===== src/rtl/xdma_pkg.sv =====
// Shared types and helpers for the xDMA write-side blocks.
package xdma_pkg;

  typedef struct packed {
    logic [31:0] addr;
    logic        write;
    logic [3:0]  amo;
    logic [31:0] data;
    logic [3:0]  strb;
    logic [1:0]  size;
    logic        q_valid;
    logic        p_ready;
  } xdma_req_t;

  typedef struct packed {
    logic        q_ready;
    logic        p_valid;
    logic [31:0] data;
    logic        error;
  } xdma_rsp_t;

  typedef enum logic {
    IDLE   = 1'b0,
    LOCKED = 1'b1
  } xdma_arb_state_e;

  // Index fields are sized for the widest legal arbiter (8 requesters).
  typedef struct packed {
    xdma_arb_state_e state;
    logic [2:0]      rr;
    logic [2:0]      lock_idx;
    logic            fifo_empty;
  } xdma_arb_dbg_t;

  function automatic logic [2:0] rr_next(input logic [2:0] idx, input int unsigned n);
    if (32'(idx) + 32'd1 >= n) return 3'd0;
    return idx + 3'd1;
  endfunction

endpackage


===== src/rtl/stream_fifo.sv =====
// Valid/ready FIFO; ready_o depends only on registered occupancy.
module stream_fifo #(
  parameter bit          FALL_THROUGH = 1'b0,
  parameter int unsigned DEPTH        = 4,
  parameter type         T            = logic
) (
  input  logic clk_i,
  input  logic rst_ni,
  input  logic flush_i,
  input  T     data_i,
  input  logic valid_i,
  output logic ready_o,
  output T     data_o,
  output logic valid_o,
  input  logic ready_i
);

  localparam int unsigned AddrW = (DEPTH > 1) ? $clog2(DEPTH) : 1;
  typedef logic [AddrW-1:0] ptr_t;
  localparam ptr_t           LastPtr = ptr_t'(DEPTH - 1);
  localparam logic [AddrW:0] FullCnt = (AddrW + 1)'(DEPTH);

  T               mem_q [DEPTH];
  ptr_t           wr_ptr_q, rd_ptr_q;
  logic [AddrW:0] cnt_q;
  logic           empty, fall, push, pop;

  assign empty   = (cnt_q == '0);
  assign fall    = FALL_THROUGH && empty && valid_i;
  assign ready_o = (cnt_q != FullCnt);
  assign valid_o = !empty || fall;
  assign data_o  = fall ? data_i : mem_q[rd_ptr_q];
  // A fall-through beat taken in the same cycle never touches storage.
  assign push    = valid_i && ready_o && !(fall && ready_i);
  assign pop     = valid_o && ready_i && !empty;

  always_ff @(posedge clk_i or negedge rst_ni) begin
    if (!rst_ni) begin
      wr_ptr_q <= '0;
      rd_ptr_q <= '0;
      cnt_q    <= '0;
      for (int i = 0; i < int'(DEPTH); i++) mem_q[i] <= '0;
    end else if (flush_i) begin
      wr_ptr_q <= '0;
      rd_ptr_q <= '0;
      cnt_q    <= '0;
    end else begin
      if (push) begin
        mem_q[wr_ptr_q] <= data_i;
        wr_ptr_q        <= (wr_ptr_q == LastPtr) ? '0 : wr_ptr_q + ptr_t'(1);
      end
      if (pop) rd_ptr_q <= (rd_ptr_q == LastPtr) ? '0 : rd_ptr_q + ptr_t'(1);
      if (push && !pop)      cnt_q <= cnt_q + 1'b1;
      else if (pop && !push) cnt_q <= cnt_q - 1'b1;
    end
  end

endmodule


===== src/rtl/xdma_write_arbiter.sv =====
// Round-robin, burst-locked sharing of one reqrsp write port between NumInp
// requesters; an index FIFO routes the in-order responses back.
module xdma_write_arbiter
  import xdma_pkg::*;
#(
  parameter int unsigned NumInp         = 2,
  parameter int unsigned MaxOutstanding = 4,
  parameter type         reqrsp_req_t   = xdma_req_t,
  parameter type         reqrsp_rsp_t   = xdma_rsp_t
) (
  input  logic              clk_i,
  input  logic              rst_ni,
  input  reqrsp_req_t       in_req_i [NumInp],
  input  logic [NumInp-1:0] in_last_i,
  output reqrsp_rsp_t       in_rsp_o [NumInp],
  output reqrsp_req_t       out_req_o,
  input  reqrsp_rsp_t       out_rsp_i,
  output logic              busy_o,
  output xdma_arb_dbg_t     dbg_o
);

  localparam int unsigned IdxW = $clog2(NumInp);
  typedef logic [IdxW-1:0] idx_t;

  xdma_arb_state_e state_q, state_d;
  idx_t            rr_q, rr_d, lock_idx_q, lock_idx_d;
  idx_t            win_idx, cand, grant_idx, head_idx;
  logic            win_vld, grant_act, grant_vld;
  logic            fifo_ready, head_vld, accept, pop;
  logic [NumInp-1:0] q_valids;

  // Cyclic search starting at the round-robin pointer.
  always_comb begin
    win_idx = rr_q;
    win_vld = 1'b0;
    cand    = '0;
    for (int unsigned k = 0; k < NumInp; k++) begin
      cand = idx_t'((32'(rr_q) + k) % NumInp);
      if (!win_vld && in_req_i[cand].q_valid) begin
        win_vld = 1'b1;
        win_idx = cand;
      end
    end
  end

  // While locked the owner keeps the grant even with q_valid low.
  always_comb begin
    if (state_q == LOCKED) begin
      grant_idx = lock_idx_q;
      grant_act = 1'b1;
      grant_vld = in_req_i[lock_idx_q].q_valid;
    end else begin
      grant_idx = win_idx;
      grant_act = win_vld;
      grant_vld = win_vld;
    end
  end

  always_comb begin
    out_req_o         = in_req_i[grant_idx];
    out_req_o.q_valid = grant_vld && fifo_ready;
    out_req_o.p_ready = head_vld && in_req_i[head_idx].p_ready;
  end

  assign accept = out_req_o.q_valid && out_rsp_i.q_ready;
  assign pop    = head_vld && out_rsp_i.p_valid && out_req_o.p_ready;

  always_comb begin
    for (int unsigned i = 0; i < NumInp; i++) begin
      in_rsp_o[i] = '0;
      if (grant_act && grant_idx == idx_t'(i))
        in_rsp_o[i].q_ready = out_rsp_i.q_ready && fifo_ready;
      if (head_vld && head_idx == idx_t'(i)) begin
        in_rsp_o[i].p_valid = out_rsp_i.p_valid;
        in_rsp_o[i].data    = out_rsp_i.data;
        in_rsp_o[i].error   = out_rsp_i.error;
      end
    end
  end

  always_comb begin
    state_d    = state_q;
    rr_d       = rr_q;
    lock_idx_d = lock_idx_q;
    unique case (state_q)
      IDLE: begin
        if (accept) begin
          rr_d = idx_t'(rr_next(3'(win_idx), NumInp));
          if (!in_last_i[win_idx]) begin
            state_d    = LOCKED;
            lock_idx_d = win_idx;
          end
        end
      end
      LOCKED: begin
        if (accept && in_last_i[lock_idx_q]) state_d = IDLE;
      end
      default: state_d = IDLE;
    endcase
  end

  always_ff @(posedge clk_i or negedge rst_ni) begin
    if (!rst_ni) begin
      state_q    <= IDLE;
      rr_q       <= '0;
      lock_idx_q <= '0;
    end else begin
      state_q    <= state_d;
      rr_q       <= rr_d;
      lock_idx_q <= lock_idx_d;
    end
  end

  stream_fifo #(
    .FALL_THROUGH(1'b0),
    .DEPTH       (MaxOutstanding),
    .T           (idx_t)
  ) i_idx_fifo (
    .clk_i  (clk_i),
    .rst_ni (rst_ni),
    .flush_i(1'b0),
    .data_i (grant_idx),
    .valid_i(accept),
    .ready_o(fifo_ready),
    .data_o (head_idx),
    .valid_o(head_vld),
    .ready_i(pop)
  );

  always_comb begin
    for (int unsigned i = 0; i < NumInp; i++) q_valids[i] = in_req_i[i].q_valid;
  end

  assign busy_o = (|q_valids) || (state_q == LOCKED) || head_vld;

  assign dbg_o = '{state: state_q, rr: 3'(rr_q), lock_idx: 3'(lock_idx_q),
                   fifo_empty: !head_vld};

  p_valid_has_owner: assert property (@(posedge clk_i) disable iff (!rst_ni)
    out_rsp_i.p_valid |-> head_vld);

endmodule


===== config.mk =====
export PLATFORM = asap7
export DESIGN_NAME = xdma_write_arbiter
export DESIGN_NICKNAME = d
export VERILOG_FILES = /design/src/rtl/xdma_pkg.sv /design/src/rtl/stream_fifo.sv /design/src/rtl/xdma_write_arbiter.sv
export SDC_FILE = /design/constraint.sdc
export NUM_CORES = 1
export LEC_CHECK = 0
export ABC_AREA = 1
export BUFFER_PORTS_ARGS = -buffer_cell BUFx4_ASAP7_75t_R
export CORE_MARGIN = 1.5
export CORE_UTILIZATION = 25
export CORNER = TC
export CTS_CLUSTER_SIZE = 12
export DETAILED_ROUTE_END_ITERATION = 8
export GPL_TIMING_DRIVEN = 0
export PLACE_DENSITY = 0.62
export SLEW_MARGIN = 20
export SYNTH_ARGS = -nofsm -noshare
export SYNTH_HDL_FRONTEND = slang
export SYNTH_SLANG_ARGS = --single-unit

===== constraint.sdc =====
# times in ps, capacitances in fF
create_clock -name clk_i -period 390 [get_ports clk_i]
set_clock_uncertainty 10 [all_clocks]
set_input_delay 39 -clock clk_i [delete_from_list [all_inputs] [get_ports clk_i]]
set_output_delay 39 -clock clk_i [all_outputs]
set_load 1 [all_outputs]

; ---- Yosys cells after proc, flatten, opt, wreduce, memory -nomap -nowiden
; Index checks and enable logic that the tools add are counted.
[op_classes]
eq_ne = 3
reduce_logical = 29
n_mux = 48
n_bitwise = 11
n_lt_le_gt_ge = 11
n_addsub = 7
[ops]
columns = operator, n
row1 = 77-bit 2-to-1 mux, 3
row2 = 34-bit 2-to-1 mux, 2
row3 = 1-bit 2-to-1 mux, 26
row4 = 2-bit 2-to-1 mux, 11
row5 = 1-bit logical AND, 18
row6 = 2-bit greater-or-equal comparator (second input constant), 6
row7 = 1-bit NOT with 2-bit output, 5
row8 = 3-bit greater-or-equal comparator (second input constant), 2
row9 = 3-bit 2-to-1 mux, 2
row10 = 2-bit NOT with 3-bit output, 2
row11 = 2-bit by 1-bit adder with 2-bit output (second input constant), 2
row12 = 4-bit bitwise mux, 1
row13 = 2-bit == test (second input constant), 2
row14 = 1-bit logical NOT, 4
row15 = 1-bit by 2-bit < comparator with 1-bit output (second input constant), 2
row16 = 1-bit NOT, 4
row17 = 3-bit by 1-bit adder with 3-bit output (second input constant), 1
row18 = 3-bit logical NOT, 1
row19 = 3-bit by 1-bit < comparator with 1-bit output (second input constant), 1
row20 = 3-bit inequality test (second input constant), 1
row21 = 3-bit AND reduction, 1
row22 = 3-bit by 1-bit subtractor with 3-bit output (second input constant), 1
row23 = 1-bit adder (second input constant), 2
row24 = 1-bit by 1-bit adder with 2-bit output (second input constant), 1
row25 = 7 further kinds, 8
[word_totals]
output_inout_bits = 156
word_cells = 119
register_bits = 14
input_bits = 193

; ---- Longest topological paths before layout
; Gate-level depths: netlist (run 1).
[logic_depth]
word_depth = 16
ltp_mapped = 15
ltp_nobuf = 14

; ---- Cells and area by module
; From an unflattened synthesis (run 1), not the netlist that was laid out.
[unflattened]
hier_cells = 469
hier_area_um2 = 45.650
[by_module_without_submodules]
columns = mod, instances, cells_per_inst, seq_area_each_um2, area_each_um2
row1 = xdma_write_arbiter, 1, 387, 1.137, 34.511
row2 = stream_fifo, 1, 82, 4.170, 11.139

; ---- Worst setup path after synthesis (run 1)
; Ideal clock, no wire load.
[synth_timing]
path_type = register to register
from = reg i_idx_fifo.rd_ptr_q[1]
to = reg i_idx_fifo.cnt_q[2]
t_required_ps = 357.0
setup_slack_ps = 29.2
setup_time_ps = 23.0
arrival_ps = 327.7
path_stages_with_launch = 14
n_path_buf = 0
synth_period_minus_slack_ps = 360.8
path_cell_list = DFFASRHQNx1 -> INVx2 -> OAI21x1 -> INVx1 -> NAND2x1 -> AOI21x1 -> NAND2x1 -> AOI21x1 -> NOR2x1 -> FAx1 -> INVx1 -> AOI21x1 -> NOR3x1 -> NOR2x1
[synth_via]
elab_chain_cells = 15
word_cells_on_any_way = 17
cone_classes = mux (7) / bitwise (2) / reduce/logical (8)
[synth_rtl]
columns = element, line
row1 = start: declaration, stream_fifo.sv:24  ; ptr_t wr_ptr_q, rd_ptr_q;
row2 = start signal: assignment, stream_fifo.sv:52  ; if (pop) rd_ptr_q <= (rd_ptr_q == LastPtr) ? '0 : rd_ptr_q + ptr_t'(1);
row3 = 2-bit NOT with 3-bit output (not written as such) *, stream_fifo.sv:32  ; assign data_o = fall ? data_i : mem_q[rd_ptr_q];
row4 = 1-bit binary-select mux with 2-bit select *, stream_fifo.sv:32
row5 = 1-bit 2-to-1 mux (not written as such) * (2 in series), stream_fifo.sv:32
row6 = 1-bit NOT with 2-bit output (not written as such) *, xdma_write_arbiter.sv:62  ; out_req_o.p_ready = head_vld && in_req_i[head_idx].p_ready;
row7 = 1-bit 2-to-1 mux (not written as such) * (3 in series), xdma_write_arbiter.sv:62
row8 = 1-bit logical AND *, xdma_write_arbiter.sv:62
row9 = 1-bit logical AND *, xdma_write_arbiter.sv:66  ; assign pop = head_vld && out_rsp_i.p_valid && out_req_o.p_ready;
row10 = 1-bit logical AND * (2 in series), stream_fifo.sv:35  ; assign pop = valid_o && ready_i && !empty;
row11 = 1-bit logical NOT, stream_fifo.sv:53  ; if (push && !pop) cnt_q <= cnt_q + 1'b1;
row12 = 1-bit logical AND, stream_fifo.sv:53
row13 = 3-bit 2-to-1 mux or 2-bit nonzero test (tied branches), -
row14 = end signal: assignment, stream_fifo.sv:53
row15 = end signal: assignment, stream_fifo.sv:54  ; else if (pop && !push) cnt_q <= cnt_q - 1'b1;
row16 = end: declaration, stream_fifo.sv:25  ; logic [AddrW:0] cnt_q;
; Every way passes the cells marked *; elsewhere a longest branch is shown, timed or not. The select of a mux whose other input is x is not followed.
; A chain may end at the register's enable or synchronous reset.

==> results.sh, run 1 <==
export IMPL_instances_no_fill=915
export IMPL_dieHeight_um=15.8
export IMPL_cp_common_cell="BUFx2"
export IMPL_dp_hpwl_um=1890
export IMPL_worst_pin_slew_ps=65.4
export IMPL_fillers=880
export IMPL_yosys_warnings=1
export IMPL_layout_cells_most_common_list="347 x BUFx4, 99 x INVx1, 91 x NOR2x1"
export IMPL_arrival_ps=336
export IMPL_io_pin_count=349
export IMPL_synth_top_flop_cell="DFFASRHQNx1"
export IMPL_status="finished, final reports clean"
export IMPL_grt_pass1_vias=5105
export IMPL_hold_violations=0
export IMPL_dr_pass1_iters=3
export IMPL_cts_clk_slew_worst_paths_ps=18
export IMPL_cts_tree="done"
export IMPL_m4_usage_pct=11.2
export IMPL_cts_buffers=3
export IMPL_power_w=0.00137
export IMPL_drt_iter0_markers=71
export IMPL_regArea_sq_um=5.31
export IMPL_syn_inst=453
export IMPL_drv_cap=0
export IMPL_htreeDepth=1
export IMPL_gp_congestion=0.582
export IMPL_die_w_um=15.8
export IMPL_core_area_sq_um=158
export IMPL_rsz0062_at_grt="true"
export IMPL_finalNetCount=1019
export IMPL_area_delta_synth_final_pct=96.9
export IMPL_drt_wirelength_per_cell_um=2.17
export IMPL_io_buffers=344
export IMPL_pre_cts_slack_ps=1.18
export IMPL_diodes=0
export IMPL_cp_end_kind="output pin"
export IMPL_place_inst=905
export IMPL_clockBufferDepth=2
export IMPL_hold_class="in -> reg"
export IMPL_async_reset_ff_share_pct=100
export IMPL_yosysSeqAreaShare_pct=13.0
export IMPL_synth_area_sq_um=40.7
export IMPL_fp_dieArea_sq_um=248
export IMPL_layout_setup_ws_ps=5.14
export IMPL_globalRoutem3Util_pct=15.7
export IMPL_utilization_pct=50.6
export IMPL_drive_above_1_share_pct=57.8
export IMPL_relSlewSlack_pct=79.6
export IMPL_p_leak_nw=76.1
export IMPL_grt_max_degree=15
export IMPL_fmax_ghz=2.60
export IMPL_timing_final_crit_share_pct=98.7
export IMPL_cts_root_buf="BUFx4"
export IMPL_holdWs_ps=11.0
export IMPL_grt_busiest_layer="M3"
export IMPL_vias=4884
export IMPL_setup_viol=0
export IMPL_clk_latency_ps=49
export IMPL_cp_cell_sequence="INVx1 -> MAJx2 -> AOI21x1 -> BUFx2 -> BUFx2 -> NOR2x1 -> AO21x1 -> BUFx4"
export IMPL_critPathMaxStageDelay_ps=56
export IMPL_avgSynthCellArea_sq_um=0.0898
export IMPL_grt_pass1_wl_um=2870
export IMPL_antenna_left=0
export IMPL_worstPathMaxFanout=10
export IMPL_grt_usage_pct=9.35
export IMPL_worst_setup_path_start_kind="flip-flop"
export IMPL_min_period_ps=385
export IMPL_wl_um=1980
export IMPL_crit_slowest_cell="DFFASRHQNx1"
export IMPL_drcViolationCount=0
export IMPL_multi_input_comb_area_sq_um=28.0
export IMPL_crit_required_ps=341
export IMPL_synth_seq_cells=14
export IMPL_mostFrequentLayoutCell="BUFx4"
export IMPL_ir_drop_v=0.00377
export IMPL_synth_cell_types=27
export IMPL_rows=46
export IMPL_viasPerCell=5.34
export IMPL_cts_sinks=14
export IMPL_grt_use_m2_pct=14.2
export IMPL_p_per_area_nw_per_um2=17000
export IMPL_initial_core_util_pct=25.7
export IMPL_slew_viol_final=0
export IMPL_grt_ovfl_total=0
export IMPL_criticalPathCategory="reg -> out"
==> cell usage after synthesis, types with 2 or more instances <==
master,count,area (sq um)
AND3x1,5,0.437
XOR2x1,2,0.350
AND2x2,69,6.04
DFFASRHQNx1,14,5.31
NOR2x1,91,7.96
OR3x1,4,0.350
OAI21x1,9,1.05
BUFx2,32,2.33
NAND2x2,2,0.292
OA21x2,2,0.204
NOR2x2,5,0.729
XOR2x2,4,0.642
INVx2,3,0.175
INVx1,99,4.33
AO21x1,84,7.35
AOI21x1,9,1.05
NAND2x1,9,0.787
==> cell type report <==
type | count | share of cell area [%]
tie | 18 | 0.983
sequential | 14 | 6.62
inverter | 103 | 5.73
timing repair buffer | 351 | 44.5
multi-input combinational | 300 | 35.0
clock buffer | 3 | 0.382
tap | 92 | 3.35
buffer | 34 | 3.40
==> state kept, by name, indices dropped and copies added (netlist names) <==
name and flops:
state_q 1, rr_q 1, i_idx_fifo.cnt_q 3, lock_idx_q 1
i_idx_fifo.wr_ptr_q 2, i_idx_fifo.rd_ptr_q 2, i_idx_fifo.mem_q 4
==> worst max-delay path, delay by kind of cell, from the launching register on <==
kind                     cells  cell delay, ps
AND/OR/NAND/NOR              1              18
AO/OA/AOI/OAI                2              43
adder cells (fa/ha/maj)      1              38
buffers and inverters        4             128
flip-flops                   1              56
==> where the power goes <==
group | switching, W | leakage (nW) | internal (W)
registers | 0.0000236 | 2.48 | 0.0000750
clock network | 0.0000130 | 0.358 | 0.0000139
logic | 0.000537 | 73.2 | 0.000703
==> kinds of logic (layout without fill, tap and decap cells) <==
| kind of cell | count (synthesis) | in the layout | synth area share (%) |
|---|---|---|---|
| buffers and inverters | 137 | 491 | 17.9 |
| xor gates and xnor gates | 6 | 6 | 2.44 |
| AOI/OAI and AO/OA | 105 | 105 | 24.1 |
| other | 2 | 18 | 0.215 |
| DFF | 14 | 14 | 13.0 |
| and+or+nand+nor | 187 | 187 | 41.5 |
| adders and majority gates | 2 | 2 | 0.824 |
==> what timing repair did <==
item,CTS,global route
hold endpoints to repair,14,0
resized for setup,0,3
setup endpoints to repair,0,87
hold buffers,2,0
setup buffers,0,5
==> per-stage QoR <==
| step | TNS (ps) | area, sq um |
|---|---|---|
| 6_report | 0 | 80.1 |
| 5_1_grt | -271 | 80.1 |
| 4_1_cts | 0 | 79.6 |
| 3_5_place_dp | 0 | 79.2 |
| 3_3_place_gp | 0 | 79.2 |
| 2_1_floorplan | 0 | 41.4 |
==> final timing paths <==
kind	startpoint	endpoint	slack, ps	depth (start not counted)
setup / recovery	rr_q$_DFFE_PN0P_	out_req_o[68]	5	8
hold / removal	in_last_i[0]	lock_idx_q$_DFFE_PN0P_	11	3
setup reg to reg	i_idx_fifo.rd_ptr_q[0]$_DFFE_PN0P_	i_idx_fifo.cnt_q[2]$_DFFE_PN0P_	13	15
hold reg to reg	i_idx_fifo.cnt_q[0]$_DFFE_PN0P_	i_idx_fifo.cnt_q[0]$_DFFE_PN0P_	66	1
max in group asynchronous	rst_ni	i_idx_fifo.mem_q[0]$_DFFE_PN0P_	331	3
min in group asynchronous	rst_ni	i_idx_fifo.cnt_q[1]$_DFFE_PN0P_	17	3
==> routing by layer <==
layer	vias up	wire, um
M1	2054	-
M2	2207	536
M3	474	740
M4	135	494
M5	8	197
M6	6	11
M7	-	0
Note: power is estimated with default switching activity, not from simulation.
==> inputs of run 2 (changes only) <==
--- a/config.mk
+++ b/config.mk
@@ -7,4 +7,5 @@
 export LEC_CHECK = 0
 export ABC_AREA = 1
+export ABC_CLOCK_PERIOD_IN_PS = 435
 export BUFFER_PORTS_ARGS = -buffer_cell BUFx4_ASAP7_75t_R
 export CORE_MARGIN = 1.5
==> constraint.sdc (replaced) <==
# times in ps, capacitances in fF
create_clock -name clk_i -period 435 [get_ports clk_i]
set_clock_uncertainty 10 [all_clocks]
set_input_delay 43.5 -clock clk_i [delete_from_list [all_inputs] [get_ports clk_i]]
set_output_delay 43.5 -clock clk_i [all_outputs]
set_load 2 [all_outputs]
==> results.sh, run 2 (synthesis results as in run 1) <==
export IMPL_m2_length_um=538
export IMPL_rsz0062_at_grt="false"
export IMPL_regArea_sq_um=5.31
export IMPL_core_area_sq_um=158
export IMPL_cts_clk_slew_worst_paths_ps=19
export IMPL_critPathMaxStageDelay_ps=56
export IMPL_regMostFlops="i_idx_fifo.mem_q"
export IMPL_clk_latency_ps=49
export IMPL_worstPathMaxFanout=10
export IMPL_grt_max_degree=15
export IMPL_fmax_ghz=2.54
export IMPL_clockBufferDepth=2
export IMPL_p_per_area_nw_per_um2=16300
export IMPL_initial_core_util_pct=25.7
export IMPL_utilization_pct=50.3
export IMPL_cts_tree="done"
export IMPL_criticalPathCategory="reg -> out"
export IMPL_arrival_ps=340
export IMPL_power_w=0.00130
export IMPL_dieHeight_um=15.8
export IMPL_wl_um=1980
export IMPL_worst_pin_slew_ps=59.6
export IMPL_slew_viol_final=0
export IMPL_area_delta_synth_final_pct=95.7
export IMPL_cts_sinks=14
export IMPL_r2r_start="i_idx_fifo.rd_ptr_q[1]$_DFFE_PN0P_"
export IMPL_grt_pass1_wl_um=2870
export IMPL_fillers=880
export IMPL_diodes=0
export IMPL_vias=4882
export IMPL_io_buffers=344
export IMPL_relSlewSlack_pct=81.4
export IMPL_pre_cts_slack_ps=46.2
export IMPL_dp_hpwl_um=1890
export IMPL_cts_resized=0
export IMPL_cp_cell_sequence="INVx1 -> MAJx2 -> AOI21x1 -> BUFx2 -> BUFx2 -> NOR2x1 -> AO21x1 -> BUFx4"
export IMPL_layout_cells_most_common_list="347 x BUFx4, 99 x INVx1, 91 x NOR2x1"
export IMPL_cp_common_cell="BUFx2"
export IMPL_drt_iter0_markers=61
export IMPL_drv_cap=0
export IMPL_antenna_left=0
export IMPL_wl_m4_um=491
export IMPL_grt_ovfl_total=0
export IMPL_hold_violations=0
export IMPL_multi_input_comb_area_sq_um=28.0
export IMPL_cp_end_kind="output pin"
export IMPL_layout_setup_ws_ps=41.3
export IMPL_cts_hold_buf=1
export IMPL_hold_class="in -> async"
export IMPL_htreeDepth=1
export IMPL_rows=46
export IMPL_io_pin_count=349
export IMPL_dr_pass1_iters=2
export IMPL_drive_above_1_share_pct=57.6
export IMPL_cts_buffers=3
export IMPL_setup_tns_ps=0
export IMPL_startpoint="rr_q$_DFFE_PN0P_"
export IMPL_status="finished, final reports clean"
export IMPL_drcViolationCount=0
export IMPL_gp_congestion=0.582
export IMPL_cts_setup_buffers=0
export IMPL_wl_m3_um=740
export IMPL_ir_drop_v=0.00342
export IMPL_mostFrequentLayoutCell="BUFx4"
export IMPL_largest_reg_flops=4
export IMPL_p_leak_nw=75.4
export IMPL_drt_wirelength_per_cell_um=2.18
export IMPL_crit_slowest_cell="DFFASRHQNx1"
export IMPL_grt_usage_pct=9.34
export IMPL_reg_top3="i_idx_fifo.mem_q: 4 flops, i_idx_fifo.cnt_q: 3 flops"
export IMPL_fp_dieArea_sq_um=248
export IMPL_finalNetCount=1014
export IMPL_min_period_ps=394
export IMPL_viasPerCell=5.36
export IMPL_grt_pass1_vias=5099
export IMPL_worst_setup_path_start_kind="flip-flop"
export IMPL_timing_final_crit_share_pct=90.5
export IMPL_crit_required_ps=382
export IMPL_cts_root_buf="BUFx4"
export IMPL_setup_viol=0
export IMPL_holdWs_ps=14.6
export IMPL_die_w_um=15.8
run 2: changes by cell type in the layout (fill, tap and decap cells not counted):
cell	delta
BUFx2	+3
BUFx3	-8
run 2: path summary, 6_finish.rpt:
check | to | depth (start not counted) | slack (ps)
worst max-delay path | out_req_o[50] | 8 | 41
worst min-delay path | i_idx_fifo.cnt_q[0]$_DFFE_PN0P_ | 3 | 15
worst max register to register | i_idx_fifo.cnt_q[2]$_DFFE_PN0P_ | 13 | 51
worst min register to register | lock_idx_q$_DFFE_PN0P_ | 1 | 61
max in group asynchronous | i_idx_fifo.wr_ptr_q[1]$_DFFE_PN0P_ | 3 | 384
min in group clk_i | lock_idx_q$_DFFE_PN0P_ | 3 | 16
run 2: layout make-up:
type                       instances  share of cell area (%)
buffer                            34                    3.37
clock buffer                       3                   0.384
inverter                         103                    5.77
multi-input combinational        300                    35.2
sequential                        14                    6.66
tap                               92                    3.37
tie                               18                   0.989
timing repair buffer             346                    44.3
run 2: report_power, final:
group / leakage (nW) / switching, W / internal, W / total (W)
Sequential: 2.48 / 0.0000231 / 0.0000672 / 0.0000903
Clock: 0.358 / 0.0000119 / 0.0000125 / 0.0000244
Combinational: 72.6 / 0.000560 / 0.000621 / 0.00118
Total: 75.4 / 0.000595 / 0.000701 / 0.00130
run 2: through the flow:
stage / instance area [sq um] / cells
2_1_floorplan: 41.4 / 469
3_3_place_gp: 79.2 / 905
3_5_place_dp: 79.2 / 905
4_1_cts: 79.6 / 909
5_1_grt: 79.6 / 910
6_report: 79.6 / 910
run 2: metal layers:
metal | up-vias | global-route usage (%) | share of wire, %
M7 | - | 0 | 0
M6 | 6 | 0.538 | 0.56
M5 | 8 | 5.65 | 9.9
M4 | 133 | 11.2 | 25
M3 | 477 | 15.7 | 37
M2 | 2214 | 14.1 | 27
M1 | 2044 | - | -
run 2: worst max-delay path, delay by kind of cell (launching register included):
kind	cells	cell delay, ps
flops	1	56
compound gates	2	43
buf+inv	4	128
simple gates	1	20
fa+ha+maj	1	38
==> inputs of run 3 (changes only) <==
Settings changed: CORE_ASPECT_RATIO set to 1.1, SETUP_SLACK_MARGIN set to 5.0.
==> results.sh, run 3 (synthesis results as in run 1) <==
export IMPL_worstReg2RegEnd="i_idx_fifo.cnt_q[2]$_DFFE_PN0P_"
export IMPL_critPathMaxStageDelay_ps=78
export IMPL_p_per_area_nw_per_um2=16300
export IMPL_core_area_sq_um=161
export IMPL_p_leak_nw=75.7
export IMPL_timing_final_crit_share_pct=90.1
export IMPL_drt_iter0_markers=61
export IMPL_cts_tree="done"
export IMPL_placedInstanceArea_sq_um=79.4
export IMPL_clk_latency_ps=50
export IMPL_viasPerCell=5.31
export IMPL_die_w_um=15.2
export IMPL_drive_above_1_share_pct=57.7
export IMPL_clockBufferDepth=2
export IMPL_rsz0062_at_grt="false"
export IMPL_diodes=0
export IMPL_slew_viol_final=0
export IMPL_drt_wirelength_per_cell_um=2.19
export IMPL_rr_worst_depth=14
export IMPL_grt_pass1_wl_um=2900
export IMPL_ir_drop_v=0.00293
export IMPL_relSlewSlack_pct=81.0
export IMPL_hold_violations=0
export IMPL_dieHeight_um=16.4
export IMPL_crit_required_ps=382
export IMPL_worst_pin_slew_ps=60.8
export IMPL_worstPathMaxFanout=10
export IMPL_cts_buffers=3
export IMPL_grt_pass1_vias=5037
export IMPL_cts_root_buf="BUFx4"
export IMPL_arrival_ps=338
export IMPL_gp_congestion=0.664
export IMPL_place_inst=911
export IMPL_drcViolationCount=0
export IMPL_layout_cells_most_common_list="347 x BUFx4, 99 x INVx1, 91 x NOR2x1"
export IMPL_grt_ovfl_total=0
export IMPL_worst_setup_path_start_kind="flip-flop"
export IMPL_wl_um=2010
export IMPL_io_buffers=344
export IMPL_antenna_left=0
export IMPL_criticalPathCategory="reg -> out"
export IMPL_hold_class="in -> async"
export IMPL_instances_no_fill=918
export IMPL_finalNetCount=1015
export IMPL_drv_cap=0
export IMPL_r2r_setup_slack_ps=50
export IMPL_cts_setup_buffers=0
export IMPL_grt_usage_pct=9.52
export IMPL_cp_cell_sequence="NOR2x1 -> AOI21x1 -> BUFx2 -> BUFx2 -> NOR2x1 -> AO21x1 -> BUFx4"
export IMPL_setup_tns_ps=0
export IMPL_power_w=0.00131
export IMPL_io_pin_count=349
export IMPL_setup_viol=0
export IMPL_fp_dieArea_sq_um=248
export IMPL_largest_reg_flops=4
export IMPL_dp_hpwl_um=1890
export IMPL_regMostFlops="i_idx_fifo.mem_q"
export IMPL_cts_sinks=14
export IMPL_reg_top3="i_idx_fifo.mem_q: 4 flops, i_idx_fifo.cnt_q: 3 flops"
export IMPL_vias=4875
export IMPL_rows=49
export IMPL_utilization_pct=49.8
export IMPL_initial_core_util_pct=25.3
export IMPL_htreeDepth=1
export IMPL_grt_max_degree=11
export IMPL_area_delta_synth_final_pct=96.7
export IMPL_finish_instance_area_sq_um=80.1
export IMPL_status="finished, final reports clean"
export IMPL_r2r_start="i_idx_fifo.rd_ptr_q[0]$_DFFE_PN0P_"
export IMPL_cp_end_kind="output pin"
export IMPL_mostFrequentLayoutCell="BUFx4"
export IMPL_fmax_ghz=2.55
export IMPL_min_period_ps=392
export IMPL_cts_clk_slew_worst_paths_ps=18
export IMPL_crit_slowest_cell="DFFASRHQNx1"
export IMPL_dr_pass1_iters=3
[run 3: worst max-delay path by stage]
stage	startpoint	to	depth (start not counted)	slack, ps
after floorplan	i_idx_fifo.rd_ptr_q[1]$_DFFE_PN0P_	i_idx_fifo.cnt_q[2]$_DFFE_PN0P_	13	74
after global placement	i_idx_fifo.rd_ptr_q[1]$_DFFE_PN0P_	i_idx_fifo.cnt_q[2]$_DFFE_PN0P_	13	52
after detailed placement	i_idx_fifo.rd_ptr_q[1]$_DFFE_PN0P_	i_idx_fifo.cnt_q[2]$_DFFE_PN0P_	13	44
after CTS	rr_q$_DFFE_PN0P_	out_req_o[65]	8	42
after global routing	lock_idx_q$_DFFE_PN0P_	out_req_o[65]	7	27
final	lock_idx_q$_DFFE_PN0P_	out_req_o[13]	7	43
[run 3: worst max-delay path: cells and delay by family, from the launching register on]
kind            cells  cell delay (ps)
compound gates      2               47
simple gates        2               49
buf+inv             3              109
flops               1               78
[run 3: what timing repair did]
item / in CTS / in global routing
hold buffers: 3 / 0
hold endpoints to repair: 14 / 0
gates resized for setup: 0 / 0
[run 3: area by class of cell]
type | count | area (sq um)
inverters | 103 | 4.59
fillers | 893 | 80.7
well taps | 98 | 2.86
plain buffers | 34 | 2.68
tie cells | 18 | 0.787
flip-flops and latches | 14 | 5.31
clock buffers | 4 | 0.481
repair buffers | 347 | 35.3
multi-input cells | 300 | 28.0
[run 3: per-layer routing]
metal	global-route usage [%]	part of all wire [%]	up-vias	routed length, um
M2	15.5	30	2225	602
M6	0.608	0.70	6	14
M1	-	-	2046	-
M7	0	0	-	0
M5	5.24	8.9	12	178
M4	10.8	24	125	477
M3	16.0	37	461	737
[run 3: report_power, final]
group / leakage, nW / switching, W / internal [W] / total (W)
logic: 72.6 / 0.000562 / 0.000621 / 0.00118
clock network: 0.597 / 0.0000123 / 0.0000201 / 0.0000324
registers: 2.48 / 0.0000235 / 0.0000673 / 0.0000907
[run 3: metrics by stage]
stage	setup WS, ps	hold slack (ps)
6_report	43.0	11.5
5_1_grt	26.8	10.8
2_1_floorplan	74.2	12.3
4_1_cts	42.2	11.4
3_5_place_dp	44.4	40.1
3_3_place_gp	51.8	40.0
